Note: the PDK is modified. The flow below ran on IHP SG13G2 with a modified .lib file, in which the cells' delays, pin capacitances and power were randomly rescaled. The results are therefore not those of the original IHP SG13G2. The other PDK files (.lef, .gds, wire RC) are unchanged.

--- src/rtl/alu_writeback.sv ---
// Writeback/status stage behind the 16-bit ALU: architectural flags, sticky overflow,
// a 2-entry register-write queue with valid/ready drain, branch condition and forwarding lookup.
module alu_writeback #(
  parameter int         DATA_W = 16,
  parameter int         ADDR_W = 3,
  parameter logic [4:0] OP_CMP = 5'd12,
  parameter logic [4:0] OP_TST = 5'd13,
  parameter logic [4:0] OP_NOP = 5'd31
) (
  input  logic              clk,
  input  logic              rst_n,
  input  logic              in_valid,
  output logic              in_ready,
  input  logic [4:0]        in_opcode,
  input  logic [DATA_W-1:0] in_result,
  input  logic [3:0]        in_flags,
  input  logic              in_wr_en,
  input  logic [ADDR_W-1:0] in_dest,
  output logic              wb_valid,
  input  logic              wb_ready,
  output logic [ADDR_W-1:0] wb_addr,
  output logic [DATA_W-1:0] wb_data,
  output logic [3:0]        flags_q,
  output logic              ovf_sticky,
  input  logic              clr_sticky,
  input  logic [2:0]        cond_sel,
  output logic              cond_true,
  input  logic [ADDR_W-1:0] fwd_addr,
  output logic              fwd_hit,
  output logic [DATA_W-1:0] fwd_data
);

  logic [1:0]        count_q, count_d;
  logic              head_q, head_d;
  logic              tail_q, tail_d;
  logic [3:0]        flags_d;
  logic              ovf_q, ovf_d;
  logic [ADDR_W-1:0] addr_q [2];
  logic [DATA_W-1:0] data_q [2];

  logic accept_s, writes_s, push_s, pop_s;
  logic young_s;

  assign in_ready   = (count_q != 2'd2);
  assign wb_valid   = (count_q != 2'd0);
  assign wb_addr    = addr_q[head_q];
  assign wb_data    = data_q[head_q];
  assign ovf_sticky = ovf_q;

  assign accept_s = in_valid && in_ready;
  assign writes_s = !((in_opcode == OP_CMP) || (in_opcode == OP_TST) || (in_opcode == OP_NOP));
  assign push_s   = accept_s && in_wr_en && writes_s;
  assign pop_s    = wb_valid && wb_ready;
  assign young_s  = ~tail_q;

  // Next-state for queue pointers, occupancy, flags and sticky overflow
  always_comb begin
    count_d = count_q;
    head_d  = head_q;
    tail_d  = tail_q;
    flags_d = flags_q;
    ovf_d   = ovf_q;
    case ({push_s, pop_s})
      2'b10:   count_d = count_q + 2'd1;
      2'b01:   count_d = count_q - 2'd1;
      default: count_d = count_q;
    endcase
    if (pop_s) begin
      head_d = ~head_q;
    end else begin
      head_d = head_q;
    end
    if (push_s) begin
      tail_d = ~tail_q;
    end else begin
      tail_d = tail_q;
    end
    if (accept_s && (in_opcode != OP_NOP)) begin
      flags_d = in_flags;
    end else begin
      flags_d = flags_q;
    end
    // A new overflow outranks a same-cycle clear
    if (accept_s && in_flags[0]) begin
      ovf_d = 1'b1;
    end else if (clr_sticky) begin
      ovf_d = 1'b0;
    end else begin
      ovf_d = ovf_q;
    end
  end

  // State registers and queue slot storage
  always_ff @(posedge clk or negedge rst_n) begin
    if (!rst_n) begin
      count_q   <= 2'd0;
      head_q    <= 1'b0;
      tail_q    <= 1'b0;
      flags_q   <= 4'b0000;
      ovf_q     <= 1'b0;
      addr_q[0] <= {ADDR_W{1'b0}};
      addr_q[1] <= {ADDR_W{1'b0}};
      data_q[0] <= {DATA_W{1'b0}};
      data_q[1] <= {DATA_W{1'b0}};
    end else begin
      count_q <= count_d;
      head_q  <= head_d;
      tail_q  <= tail_d;
      flags_q <= flags_d;
      ovf_q   <= ovf_d;
      if (push_s) begin
        addr_q[tail_q] <= in_dest;
        data_q[tail_q] <= in_result;
      end
    end
  end

  // Branch condition decode over architectural flags {Z,N,C,O}
  always_comb begin
    cond_true = 1'b0;
    case (cond_sel)
      3'd0:    cond_true = 1'b1;
      3'd1:    cond_true = flags_q[3];
      3'd2:    cond_true = !flags_q[3];
      3'd3:    cond_true = flags_q[2] ^ flags_q[0];
      3'd4:    cond_true = !(flags_q[2] ^ flags_q[0]);
      3'd5:    cond_true = flags_q[1];
      3'd6:    cond_true = flags_q[0];
      default: cond_true = 1'b0;
    endcase
  end

  // Forwarding: the slot behind the tail is the youngest and is valid whenever the queue is non-empty
  always_comb begin
    fwd_hit  = 1'b0;
    fwd_data = {DATA_W{1'b0}};
    if ((count_q != 2'd0) && (addr_q[young_s] == fwd_addr)) begin
      fwd_hit  = 1'b1;
      fwd_data = data_q[young_s];
    end else if ((count_q == 2'd2) && (addr_q[head_q] == fwd_addr)) begin
      fwd_hit  = 1'b1;
      fwd_data = data_q[head_q];
    end else begin
      fwd_hit  = 1'b0;
      fwd_data = {DATA_W{1'b0}};
    end
  end

endmodule
--- config.mk ---
export PLATFORM = ihp-sg13g2
export DESIGN_NAME = alu_writeback
export DESIGN_NICKNAME = d
export VERILOG_FILES = /design/src/rtl/alu_writeback.sv
export SDC_FILE = /design/constraint.sdc
export NUM_CORES = 1
export LEC_CHECK = 0
export ABC_AREA = 1
export BUFFER_PORTS_ARGS = -buffer_cell sg13g2_buf_2
export CAP_MARGIN = 10
export CORE_MARGIN = 18
export CORE_UTILIZATION = 55
export CTS_CLUSTER_DIAMETER = 80
export DETAILED_ROUTE_END_ITERATION = 8
export LIB_FILES = /design/modified/sg13g2_stdcell_typ_1p20V_25C.lib
export PLACE_DENSITY = 0.92
export SYNTH_ARGS = -nofsm -noshare
export SYNTH_HDL_FRONTEND = slang
export SYNTH_SLANG_ARGS = --single-unit
--- constraint.sdc ---
create_clock -name clk -period 2.13 [get_ports clk]
set_input_delay 0.3195 -clock clk [delete_from_list [all_inputs] [get_ports clk]]
set_output_delay 0.3195 -clock clk [all_outputs]
set_load 0.02 [all_outputs]
--- ihp-sg13g2_excerpts/config.mk ---
# Some lines of ihp-sg13g2/config.mk
# The design's config.mk overrides what is set with ?=.
export DONT_USE_CELLS += \
sg13g2_lgcp_1 \
sg13g2_sighold \
sg13g2_slgcp_1 \
sg13g2_dfrbp_2
export CORE_MARGIN ?= 17.5
export PLACE_DENSITY ?= 0.65
export MIN_ROUTING_LAYER    ?= Metal2
export MAX_ROUTING_LAYER    ?= Metal5
--- ihp-sg13g2_excerpts/tech.lef ---
# Some lines of ihp-sg13g2/lef/sg13g2_tech.lef
LAYER Metal2
  TYPE ROUTING ;
  DIRECTION VERTICAL ;
  PITCH 0.48 ;
  WIDTH 0.20 ;
END Metal2
LAYER Metal3
  TYPE ROUTING ;
  DIRECTION HORIZONTAL ;
  PITCH 0.42 ;
  WIDTH 0.20 ;
END Metal3
LAYER Metal4
  TYPE ROUTING ;
  DIRECTION VERTICAL ;
  PITCH 0.48 ;
  WIDTH 0.20 ;
END Metal4
LAYER Metal5
  TYPE ROUTING ;
  DIRECTION HORIZONTAL ;
  PITCH 0.42 ;
  WIDTH 0.20 ;
END Metal5
# Some lines of ihp-sg13g2/lef/sg13g2_stdcell.lef
SITE CoreSite
  CLASS CORE ;
  SIZE 0.48 BY 3.78 ;
END CoreSite
--- ihp-sg13g2_excerpts/setRC.tcl ---
# Some lines of ihp-sg13g2/setRC.tcl
# kohm/um and pF/um, for estimates until the routed wires are extracted.
set_layer_rc -layer Metal2 -resistance 2.53519E-03 -capacitance 1.69121E-04
set_layer_rc -layer Metal3 -resistance 1.54329E-03 -capacitance 1.82832E-04
set_layer_rc -layer Metal4 -resistance 6.31424E-04 -capacitance 1.66454E-04
set_layer_rc -layer Metal5 -resistance 6.84051E-04 -capacitance 8.57431E-05
set_wire_rc -signal -resistance 2.07259E-03 -capacitance 1.73072E-04
set_wire_rc -clock -resistance 2.48603E-03 -capacitance 1.44812E-04
--- ihp-sg13g2_excerpts/modified/cells.lib ---
/* Modified .lib (not the original IHP SG13G2 values) */
/* Excerpt of the modified library that the flow read. It holds, for a selection of cell families,
   the type with the most total area after synthesis. It also covers part of the worst setup path
   after layout. Delay tables are given for some arcs of that path, cut to the rows and columns near
   its slews and loads. The other tables are samples, cut to their first index points. Other cells,
   attributes and tables are omitted. */
/* /design/modified/sg13g2_stdcell_typ_1p20V_25C.lib (modified) */
library (sg13g2_stdcell_typ_1p20V_25C) {
  delay_model : table_lookup;
  capacitive_load_unit (1,pf);
  leakage_power_unit : "1pW";
  time_unit : "1ns";
  voltage_unit : "1V";
  nom_voltage : 1.2;
  power_lut_template (POWER_7x7ds1) {
    variable_1 : input_transition_time;
    variable_2 : total_output_net_capacitance;
  }
  lu_table_template (TIMING_DELAY_7x7ds1) {
    variable_1 : input_net_transition;
    variable_2 : total_output_net_capacitance;
  }
  power_lut_template (passive_POWER_7x1ds1) {
    variable_1 : input_transition_time;
  }
  cell (sg13g2_buf_1) {
    area : 7.2576;
    pin (X) {
      direction : "output";
      function : "A";
      max_capacitance : 0.3;
      timing () {
        related_pin : "A";
        timing_sense : positive_unate;
        timing_type : combinational;
        cell_rise (TIMING_DELAY_7x7ds1) {
          index_1 ("0.0186, 0.0966");
          index_2 ("0.001, 0.0234, 0.039, 0.0648");
          values ( \
            "0.0308146, 0.0714953, 0.0985124, 0.143108", \
            "0.0514441, 0.0925214, 0.119582, 0.164108" \
          );
        }
      }
    }
    pin (A) {
      direction : "input";
      capacitance : 0.00271607;
    }
  }
  cell (sg13g2_buf_4) {
    area : 14.5152;
    cell_leakage_power : 158.556;
    pin (X) {
      direction : "output";
      function : "A";
      max_capacitance : 1.2;
    }
    pin (A) {
      direction : "input";
      capacitance : 0.00444258;
    }
  }
  cell (sg13g2_dfrbpq_1) {
    area : 48.9888;
    cell_leakage_power : 428.833;
    pin (Q) {
      direction : "output";
      function : "IQ";
      max_capacitance : 0.3;
      timing () {
        related_pin : "CLK";
        timing_sense : non_unate;
        timing_type : rising_edge;
        cell_rise (TIMING_DELAY_7x7ds1) {
          index_1 ("0.0186, 0.0966");
          index_2 ("0.0234, 0.039, 0.0648");
          values ( \
            "0.214909, 0.256926, 0.32664", \
            "0.251911, 0.29404, 0.363407" \
          );
        }
      }
    }
    pin (CLK) {
      direction : "input";
      capacitance : 0.00326822;
      internal_power () {
        rise_power (passive_POWER_7x1ds1) {
          index_1 ("0.0186, 0.0966, 0.174");
          values ( \
            "0.0159074, 0.0153511, 0.0153891" \
          );
        }
      }
    }
    pin (D) {
      direction : "input";
      capacitance : 0.00167515;
    }
    pin (RESET_B) {
      direction : "input";
      capacitance : 0.00600226;
    }
    ff (IQ,IQN) {
      clear : "RESET_B'";
      clocked_on : "CLK";
      next_state : "D";
    }
  }
  cell (sg13g2_inv_1) {
    area : 5.4432;
    cell_leakage_power : 28.9815;
    pin (Y) {
      direction : "output";
      function : "!(A)";
      max_capacitance : 0.3;
      timing () {
        related_pin : "A";
        timing_sense : negative_unate;
        timing_type : combinational;
        cell_fall (TIMING_DELAY_7x7ds1) {
          index_1 ("0.0186, 0.0966, 0.174, 0.3294");
          index_2 ("0.001, 0.0234");
          values ( \
            "0.0129245, 0.0468963", \
            "0.0257947, 0.0766025", \
            "0.0327644, 0.0987318", \
            "0.0415793, 0.131846" \
          );
        }
      }
    }
    pin (A) {
      direction : "input";
      capacitance : 0.0031542;
    }
  }
  cell (sg13g2_nand2_1) {
    area : 7.2576;
    cell_leakage_power : 75.5584;
    pin (Y) {
      direction : "output";
      function : "!(A*B)";
      max_capacitance : 0.3;
      internal_power () {
        related_pin : "B";
        rise_power (POWER_7x7ds1) {
          index_1 ("0.0186, 0.0966");
          index_2 ("0.001, 0.0234, 0.039");
          values ( \
            "0.00312658, 0.00336306, 0.0033235", \
            "0.00288207, 0.00314487, 0.0031532" \
          );
        }
      }
    }
    pin (A) {
      direction : "input";
      capacitance : 0.00291479;
    }
    pin (B) {
      direction : "input";
      capacitance : 0.0030079;
    }
  }
  cell (sg13g2_nand3_1) {
    area : 9.072;
    pin (Y) {
      direction : "output";
      function : "!(A*B*C)";
      max_capacitance : 0.3;
      timing () {
        related_pin : "A";
        timing_sense : negative_unate;
        timing_type : combinational;
        cell_fall (TIMING_DELAY_7x7ds1) {
          index_1 ("0.0186, 0.0966");
          index_2 ("0.001, 0.0234");
          values ( \
            "0.0224041, 0.0919239", \
            "0.0354045, 0.110711" \
          );
        }
      }
    }
    pin (A) {
      direction : "input";
      capacitance : 0.00290857;
    }
    pin (B) {
      direction : "input";
      capacitance : 0.00303958;
    }
    pin (C) {
      direction : "input";
      capacitance : 0.00300896;
    }
  }
  cell (sg13g2_nor2_2) {
    area : 10.8864;
    cell_leakage_power : 157.568;
    pin (Y) {
      direction : "output";
      function : "!(A+B)";
      max_capacitance : 0.3;
      timing () {
        related_pin : "A";
        timing_sense : negative_unate;
        timing_type : combinational;
        cell_rise (TIMING_DELAY_7x7ds1) {
          index_1 ("0.0186, 0.0966");
          index_2 ("0.001, 0.0234");
          values ( \
            "0.0334854, 0.0902726", \
            "0.0533189, 0.116363" \
          );
        }
      }
    }
    pin (A) {
      direction : "input";
      capacitance : 0.00649972;
    }
    pin (B) {
      direction : "input";
      capacitance : 0.00627684;
    }
  }
  cell (sg13g2_o21ai_1) {
    area : 9.072;
    cell_leakage_power : 124.107;
    pin (Y) {
      direction : "output";
      function : "!((A1+A2)*B1)";
      max_capacitance : 0.3;
      timing () {
        related_pin : "A1";
        timing_sense : negative_unate;
        timing_type : combinational;
        cell_rise (TIMING_DELAY_7x7ds1) {
          index_1 ("0.0186, 0.0966");
          index_2 ("0.001, 0.0234, 0.039");
          values ( \
            "0.0441154, 0.147594, 0.218449", \
            "0.0629299, 0.168981, 0.240024" \
          );
        }
      }
      internal_power () {
        related_pin : "B1";
        rise_power (POWER_7x7ds1) {
          index_1 ("0.0186, 0.0966, 0.174");
          index_2 ("0.001, 0.0234, 0.039");
          values ( \
            "0.00189875, 0.00247455, 0.002466", \
            "0.0017268, 0.00220992, 0.00225361", \
            "0.00189305, 0.00204774, 0.00220062" \
          );
        }
      }
    }
    pin (A1) {
      direction : "input";
      capacitance : 0.00300068;
    }
    pin (A2) {
      direction : "input";
      capacitance : 0.00297313;
    }
    pin (B1) {
      direction : "input";
      capacitance : 0.00285657;
    }
  }
  cell (sg13g2_xnor2_1) {
    area : 14.5152;
    cell_leakage_power : 142.18;
    pin (Y) {
      direction : "output";
      function : "!(A^B)";
      max_capacitance : 0.3;
      timing () {
        related_pin : "A";
        timing_sense : non_unate;
        timing_type : combinational;
        cell_rise (TIMING_DELAY_7x7ds1) {
          index_1 ("0.0186, 0.0966");
          index_2 ("0.001, 0.0234, 0.039");
          values ( \
            "0.0310058, 0.106257, 0.157518", \
            "0.0467045, 0.124592, 0.176061" \
          );
        }
      }
    }
    pin (A) {
      direction : "input";
      capacitance : 0.00545314;
    }
    pin (B) {
      direction : "input";
      capacitance : 0.00493566;
    }
  }
}
Results with the modified .lib:
After elaboration in Yosys (flattened, before gate mapping)
Index checks and enable logic that the tools add are counted.

Logic and storage cells: 81. Register bits after elaboration: 47. Bits of input ports: 40. Output and inout port bits: 44.

Equality and inequality tests: 16. Mux-type cells: 26. Bitwise operators: 6. Reductions and logical operators: 18. Add/subtract/negate cells: 2. Magnitude comparators: 4.

Operators with widths (number): two-way mux 16 bit (9); bitwise mux 32 bit (1); two-way mux 3 bit (7); demux 16 bit (select 1 bit) (1); equality test 5 x 4 -> 1 bit (second input constant) (2); equality test 3 bit (second input constant) (3); logical AND 1 bit (9); case mux 1 bit (7 select lines) (1); bitwise mux 6 bit (1); equality test 3 x 2 -> 1 bit (second input constant) (2); equality test 3 bit (2); greater-or-equal comparator 2 bit (second input constant) (3); inverter 1 -> 2 bit (3); nonzero test 2 bit (3); equality test 5 bit (second input constant) (1); != test 5 bit (second input constant) (1); equality test 2 bit (second input constant) (2); two-way mux 1 bit (4); case mux 2 bit (2 select lines) (1); demux 3 bit (select 1 bit) (1); equality test 3 x 1 -> 1 bit (second input constant) (1); zero test 1 bit (3); zero test 3 bit (1); adder 2 x 1 -> 2 bit (second input constant) (1); other kinds (7) (9).

Logic depth before layout (Yosys ltp)
Word-level depth: 8. Mapped depth: 12. Mapped depth without buffers: 12.

Worst setup path after synthesis
Ideal clock, no wire load.

Kind: register to output. Start point: reg head_q. End point: out fwd_data[11]. Cell stages (with the launch flop): 10. Required time: 1811 ps. Arrival time: 670 ps. Slack: 1141 ps. Path buffers: 1. Cells stage by stage: dfrbpq_1 > inv_4 > nand2_1 > nand2_1 > xnor2_1 > nand2_1 > nor2_2 > buf_2 > nand3_1 > nand2_1.

Word-level cells in the longest chain between the ends: 8. Elaborated cells between the ends (all ways): 11. Classes of those cells: eq/ne (1); mux (8); bitwise (1); reduce/logical (1).

Ends and longest elaborated chain: start, declared (RTL line 34) `logic head_q, head_d;`; start signal, assigned (RTL line 97) `head_q <= 1'b0;`; start signal, assigned (RTL line 107) `head_q <= head_d;`; inverter 1 -> 2 bit; two-way mux 3 bit (3 in a row); via wb_addr[2] (RTL line 21) `output logic [ADDR_W-1:0] wb_addr,`; equality test 3 bit (RTL line 140) `end else if ((count_q == 2'd2) && (addr_q[head_q] == fwd_addr)) begin`; logical AND 1 bit (RTL line 140); two-way mux 16 bit (RTL line 140); two-way mux 16 bit (RTL line 137) `if ((count_q != 2'd0) && (addr_q[young_s] == fwd_addr)) begin`; end, declared (RTL line 30) `output logic [DATA_W-1:0] fwd_data`.

The timed path passes the listed nets, and every way through them passes these cells. The select of a mux whose other input is x is not followed.

Worst setup path in the final report
Start point: reg tail_q. End point: out fwd_data[14].

Word-level cells in the longest chain between the ends: 8. Elaborated cells between the ends (all ways): 11. Classes of those cells: eq/ne (1); mux (7); bitwise (2); reduce/logical (1).

Ends and longest elaborated chain: start, declared (RTL line 35) `logic tail_q, tail_d;`; start signal, assigned (RTL line 108) `tail_q <= tail_d;`; inverter 1 bit (*) (RTL line 54) `assign young_s = ~tail_q;`; inverter 1 -> 2 bit (not written as such) (*) (RTL line 137, 139); two-way mux 3 bit (not written as such) (3 in a row) (RTL line 137); equality test 3 bit (RTL line 137); logical AND 1 bit (RTL line 137); two-way mux 16 bit (*) (RTL line 137).

Every way passes the cells marked *; elsewhere a longest branch is shown, timed or not. The select of a mux whose other input is x is not followed.

Cells and area after synthesis, for the excerpt's cell types
Cells by type: dfrbpq_1 (number 47, total area 2302.5 um^2); nand2_1 (number 141, total area 1023.3 um^2); o21ai_1 (number 79, total area 716.7 um^2); inv_1 (number 52, total area 283.0 um^2); nand3_1 (number 26, total area 235.9 um^2); xnor2_1 (number 6, total area 87.1 um^2); buf_4 (number 4, total area 58.1 um^2); buf_1 (number 6, total area 43.5 um^2); nor2_2 (number 2, total area 21.8 um^2); other types (10) (number 27, total area 339.3 um^2); all cells (number 390, total area 5111.2 um^2).

Worst setup path after layout, arc by arc
Loads are pin plus wire capacitance. Wire resistance can move a delay away from a plain table lookup.

Kind: register to output. Launch clock arrival: 0.1380 ns.

Arc by arc: dfrbpq_1 (timing arc CLK -> Q, transitions rise -> rise, wire delay to the input 0.0000 ns, input transition 0.0278 ns, load capacitance 0.0310 pF, arc delay 0.2396 ns, arrival at the output 0.3776 ns); inv_1 (timing arc A -> Y, transitions rise -> fall, wire delay to the input 0.0002 ns, input transition 0.1272 ns, load capacitance 0.0094 pF, arc delay 0.0499 ns, arrival at the output 0.4276 ns); nand2_1 (timing arc A -> Y, transitions fall -> rise, wire delay to the input 0.0001 ns, input transition 0.0352 ns, load capacitance 0.0124 pF, arc delay 0.0316 ns, arrival at the output 0.4593 ns); nand2_1 (timing arc A -> Y, transitions rise -> fall, wire delay to the input 0.0001 ns, input transition 0.0342 ns, load capacitance 0.0061 pF, arc delay 0.0289 ns, arrival at the output 0.4883 ns); nand2_1 (timing arc A -> Y, transitions fall -> rise, wire delay to the input 0.0000 ns, input transition 0.0241 ns, load capacitance 0.0037 pF, arc delay 0.0164 ns, arrival at the output 0.5048 ns); nand3_1 (timing arc A -> Y, transitions rise -> fall, wire delay to the input 0.0000 ns, input transition 0.0140 ns, load capacitance 0.0034 pF, arc delay 0.0289 ns, arrival at the output 0.5337 ns); nand3b_1 (timing arc A_N -> Y, transitions fall -> fall, wire delay to the input 0.0000 ns, input transition 0.0267 ns, load capacitance 0.0450 pF, arc delay 0.1756 ns, arrival at the output 0.7093 ns); inv_4 (timing arc A -> Y, transitions fall -> rise, wire delay to the input 0.0012 ns, input transition 0.1964 ns, load capacitance 0.0179 pF, arc delay 0.0406 ns, arrival at the output 0.7512 ns); buf_1 (timing arc A -> X, transitions rise -> rise, wire delay to the input 0.0001 ns, input transition 0.0334 ns, load capacitance 0.0272 pF, arc delay 0.0818 ns, arrival at the output 0.8330 ns); buf_1 (timing arc A -> X, transitions rise -> rise, wire delay to the input 0.0006 ns, input transition 0.0724 ns, load capacitance 0.0341 pF, arc delay 0.1043 ns, arrival at the output 0.9379 ns); nand2_1 (timing arc A -> Y, transitions rise -> fall, wire delay to the input 0.0005 ns, input transition 0.0896 ns, load capacitance 0.0037 pF, arc delay 0.0328 ns, arrival at the output 0.9712 ns); nand2_1 (timing arc B -> Y, transitions fall -> rise, wire delay to the input 0.0000 ns, input transition 0.0232 ns, load capacitance 0.0047 pF, arc delay 0.0197 ns, arrival at the output 0.9909 ns); buf_2 (timing arc A -> X, transitions rise -> rise, wire delay to the input 0.0000 ns, input transition 0.0164 ns, load capacitance 0.0255 pF, arc delay 0.0571 ns, arrival at the output 1.0480 ns).

Arrival time: 1.0485 ns. Required time: 1.8105 ns. Slack: 0.7620 ns.

Results with the modified .lib:
==> flow_summary.json <==
{
  "status": "complete, no violations",
  "ios": 84,
  "vias": 2820,
  "synth_top_cell_by_area": "dfrbpq_1",
  "clock_latency_ns": 0.14,
  "numClockSinks": 47,
  "cts_resized": 0,
  "first_iter_violations": 252,
  "layout_common_cells": "nand2_1 (141), buf_2 (83), o21ai_1 (79)",
  "ys_types": 19,
  "ys_seq_area_share_pct": 45.0,
  "htreeDepth": 3,
  "drv_slew": 0,
  "critPathSlowestCell": "dfrbpq_1",
  "first_pass_iters": 4,
  "area.growth.synth_to_final_pct": 17.4,
  "dpl.cell_count": 488,
  "die-area_um2": 17500,
  "power.density_nw_per_um2": 878,
  "tightest_slew_ns": 0.196,
  "slowest_delay_ns": 0.24,
  "antenna_cells": 0,
  "critPathKind": "reg2out",
  "maxCapViolations": 0,
  "clockBufferDepth": 2,
  "grt_antenna_before_repair": 0,
  "grt_max_degree": 9,
  "coreArea_um2": 9070,
  "drv_fanout": 0,
  "synth_area_um2": 5110,
  "cts_root_buf": "buf_4",
  "cp-end-kind": "primary output",
  "dr_wl_metal3_mm": 4.28,
  "place_ws_ns": 0.878,
  "ys_ff_latch": 47,
  "total_power_mw": 5.26,
  "layout-drive-gt1-share_pct": 20.7,
  "postCtsSetupBuffers": 0,
  "skew_ns": 0.00230,
  "synthCells": 390,
  "wl_metal4_um": 338,
  "ant_nets": 0,
  "cts_tree": "done",
  "min_from": "data_q[15]",
  "die_w_um": 132,
  "numCtsBuffers": 9,
  "final_cells": 498,
  "cp_cell_sequence": "inv_1 > nand2_1 > nand2_1 > nand2_1 > nand3_1 > nand3b_1 > inv_4 > buf_1 > buf_1 > nand2_1 > nand2_1 > buf_2",
  "synth_nets": 430,
  "synth.yosys.warnings": 1,
  "grt_pass1_vias": 2777,
  "tapCellCount": 0,
  "worstHoldPathType": "reg2reg",
  "grt_setup_unrepaired": "no",
  "drcViolationCount": 0,
  "track_usage_pct": 8.70,
  "cp.arrival_ns": 1.05,
  "final_core_util_pct": 66.1,
  "grt_pass1_wl_mm": 17.2,
  "port_buffers": 83,
  "synth_area_leaders": "dfrbpq_1 (45%), nand2_1 (20%), o21ai_1 (14%)",
  "vdd_drop_max_uv": 6680,
  "die_height_um": 132,
  "rows": 25,
  "hold_violations": 0,
  "gp_congestion": 0.534,
  "viasPerCell": 5.66,
  "dp_hpwl_mm": 8.87,
  "final_common_cell": "nand2_1",
  "gr-total-overflow": 0,
  "cp_max_fo": 8,
  "finalNetCount": 539,
  "cp-start-kind": "flop",
  "leakage_nw": 140,
  "cp_data_required_time_ns": 1.81,
  "fin_ws_ns": 0.762,
  "layout_min_cycle_time_ns": 1.37,
  "clkSlewWorstSetupHoldPaths_ns": 0.03,
  "yosysTopAreaCellShare_pct": 45.0,
  "slew_headroom_pct": 92.2,
  "fin_crit_sh_pct": 64.2,
  "wire_per_inst_um": 21.6,
  "cts_hold_buf": 0,
  "routed_wl_mm": 10.7,
  "fmax_mhz": 731,
  "setup_viol_count_final": 0,
  "timing.rr.start": "count_q[0]",
  "setup_tns_ns": 0,
  "cp-startpoint": "tail_q",
  "cpMostUsedCell": "nand2_1",
  "initial_core_util_pct": 56.3,
  "synth.avg_cell_area_um2": 13.1,
  "drt-metal2-wl_mm": 6.13
}
==> worst paths after layout <==
| check | cells past startpoint | slack (ns) | endpoint |
|---|---|---|---|
| worst max-delay path | 12 | 0.76 | fwd_data[14] |
| worst min-delay path | 2 | 0.25 | data_q[15] |
| worst max register to register | 11 | 1.22 | data_q[28] |
| worst min register to register | 2 | 0.25 | data_q[15] |
| max in group asynchronous | 4 | 1.22 | data_q[4] |
| min in group asynchronous | 1 | 0.36 | data_q[24] |
==> cells in the mapped netlist <==
library cell and instances:
buf_1 6, buf_2 6, buf_16 1, xor2_1 2
inv_2 1, inv_4 3, buf_4 4, o21ai_1 79
dfrbpq_1 47, nor2_1 1, nor2_2 2, nand3b_1 2
inv_1 52, nand2_1 141, buf_8 2, nand3_1 26
nand2_2 5, nand2b_1 4, xnor2_1 6
==> per-layer routing <==
metal   track usage [%]  part of all wire [%]  up-vias
Metal1                -                     -     1475
Metal2             24.0                    57     1258
Metal5                0                     0        -
Metal4                0                   3.1        0
Metal3             12.4                    40       87
==> cell families after synthesis <==
kind of cell | Yosys count | share of synthesized area [%]
compound gates | 79 | 14.0
buf+inv | 75 | 11.2
flops | 47 | 45.0
xor+xnor | 8 | 2.27
simple gates | 181 | 27.5
==> flip-flops by register name, summed over array words and instances, names as in the netlist <==
register and flops:
tail_q 1, addr_q 6, data_q 32, ovf_sticky 1, count_q 2, flags_q 4
head_q 1
==> through the flow <==
step                      instance area [um^2]  hold WS, ns
final                                     6000        0.245
after floorplan                           5110        0.227
after CTS                                 6000        0.246
after detailed placement                  5860        0.237
after global placement                    5860        0.235
after global routing                      6000        0.254
==> layout make-up <==
cell class | count | area (um^2)
timing repair buffer | 117 | 1000
inverter | 56 | 323
clock buffer | 9 | 131
sequential | 47 | 2300
fill | 495 | 3070
clock inverter | 1 | 5.44
multi-input combinational | 268 | 2240
==> where the power goes <==
part	internal, mW	switching [mW]	total, mW
registers	2.51	0.197	2.71
clock network	0.320	0.206	0.526
logic	1.00	1.03	2.03
==> worst max-delay path: cells and delay by family, from the launching register on <==
| family | cells | cell delay [ns] |
|---|---|---|
| simple gates | 7 | 0.34 |
| buf+inv | 5 | 0.33 |
| flops | 1 | 0.24 |
(Power assumes the default switching activity.)
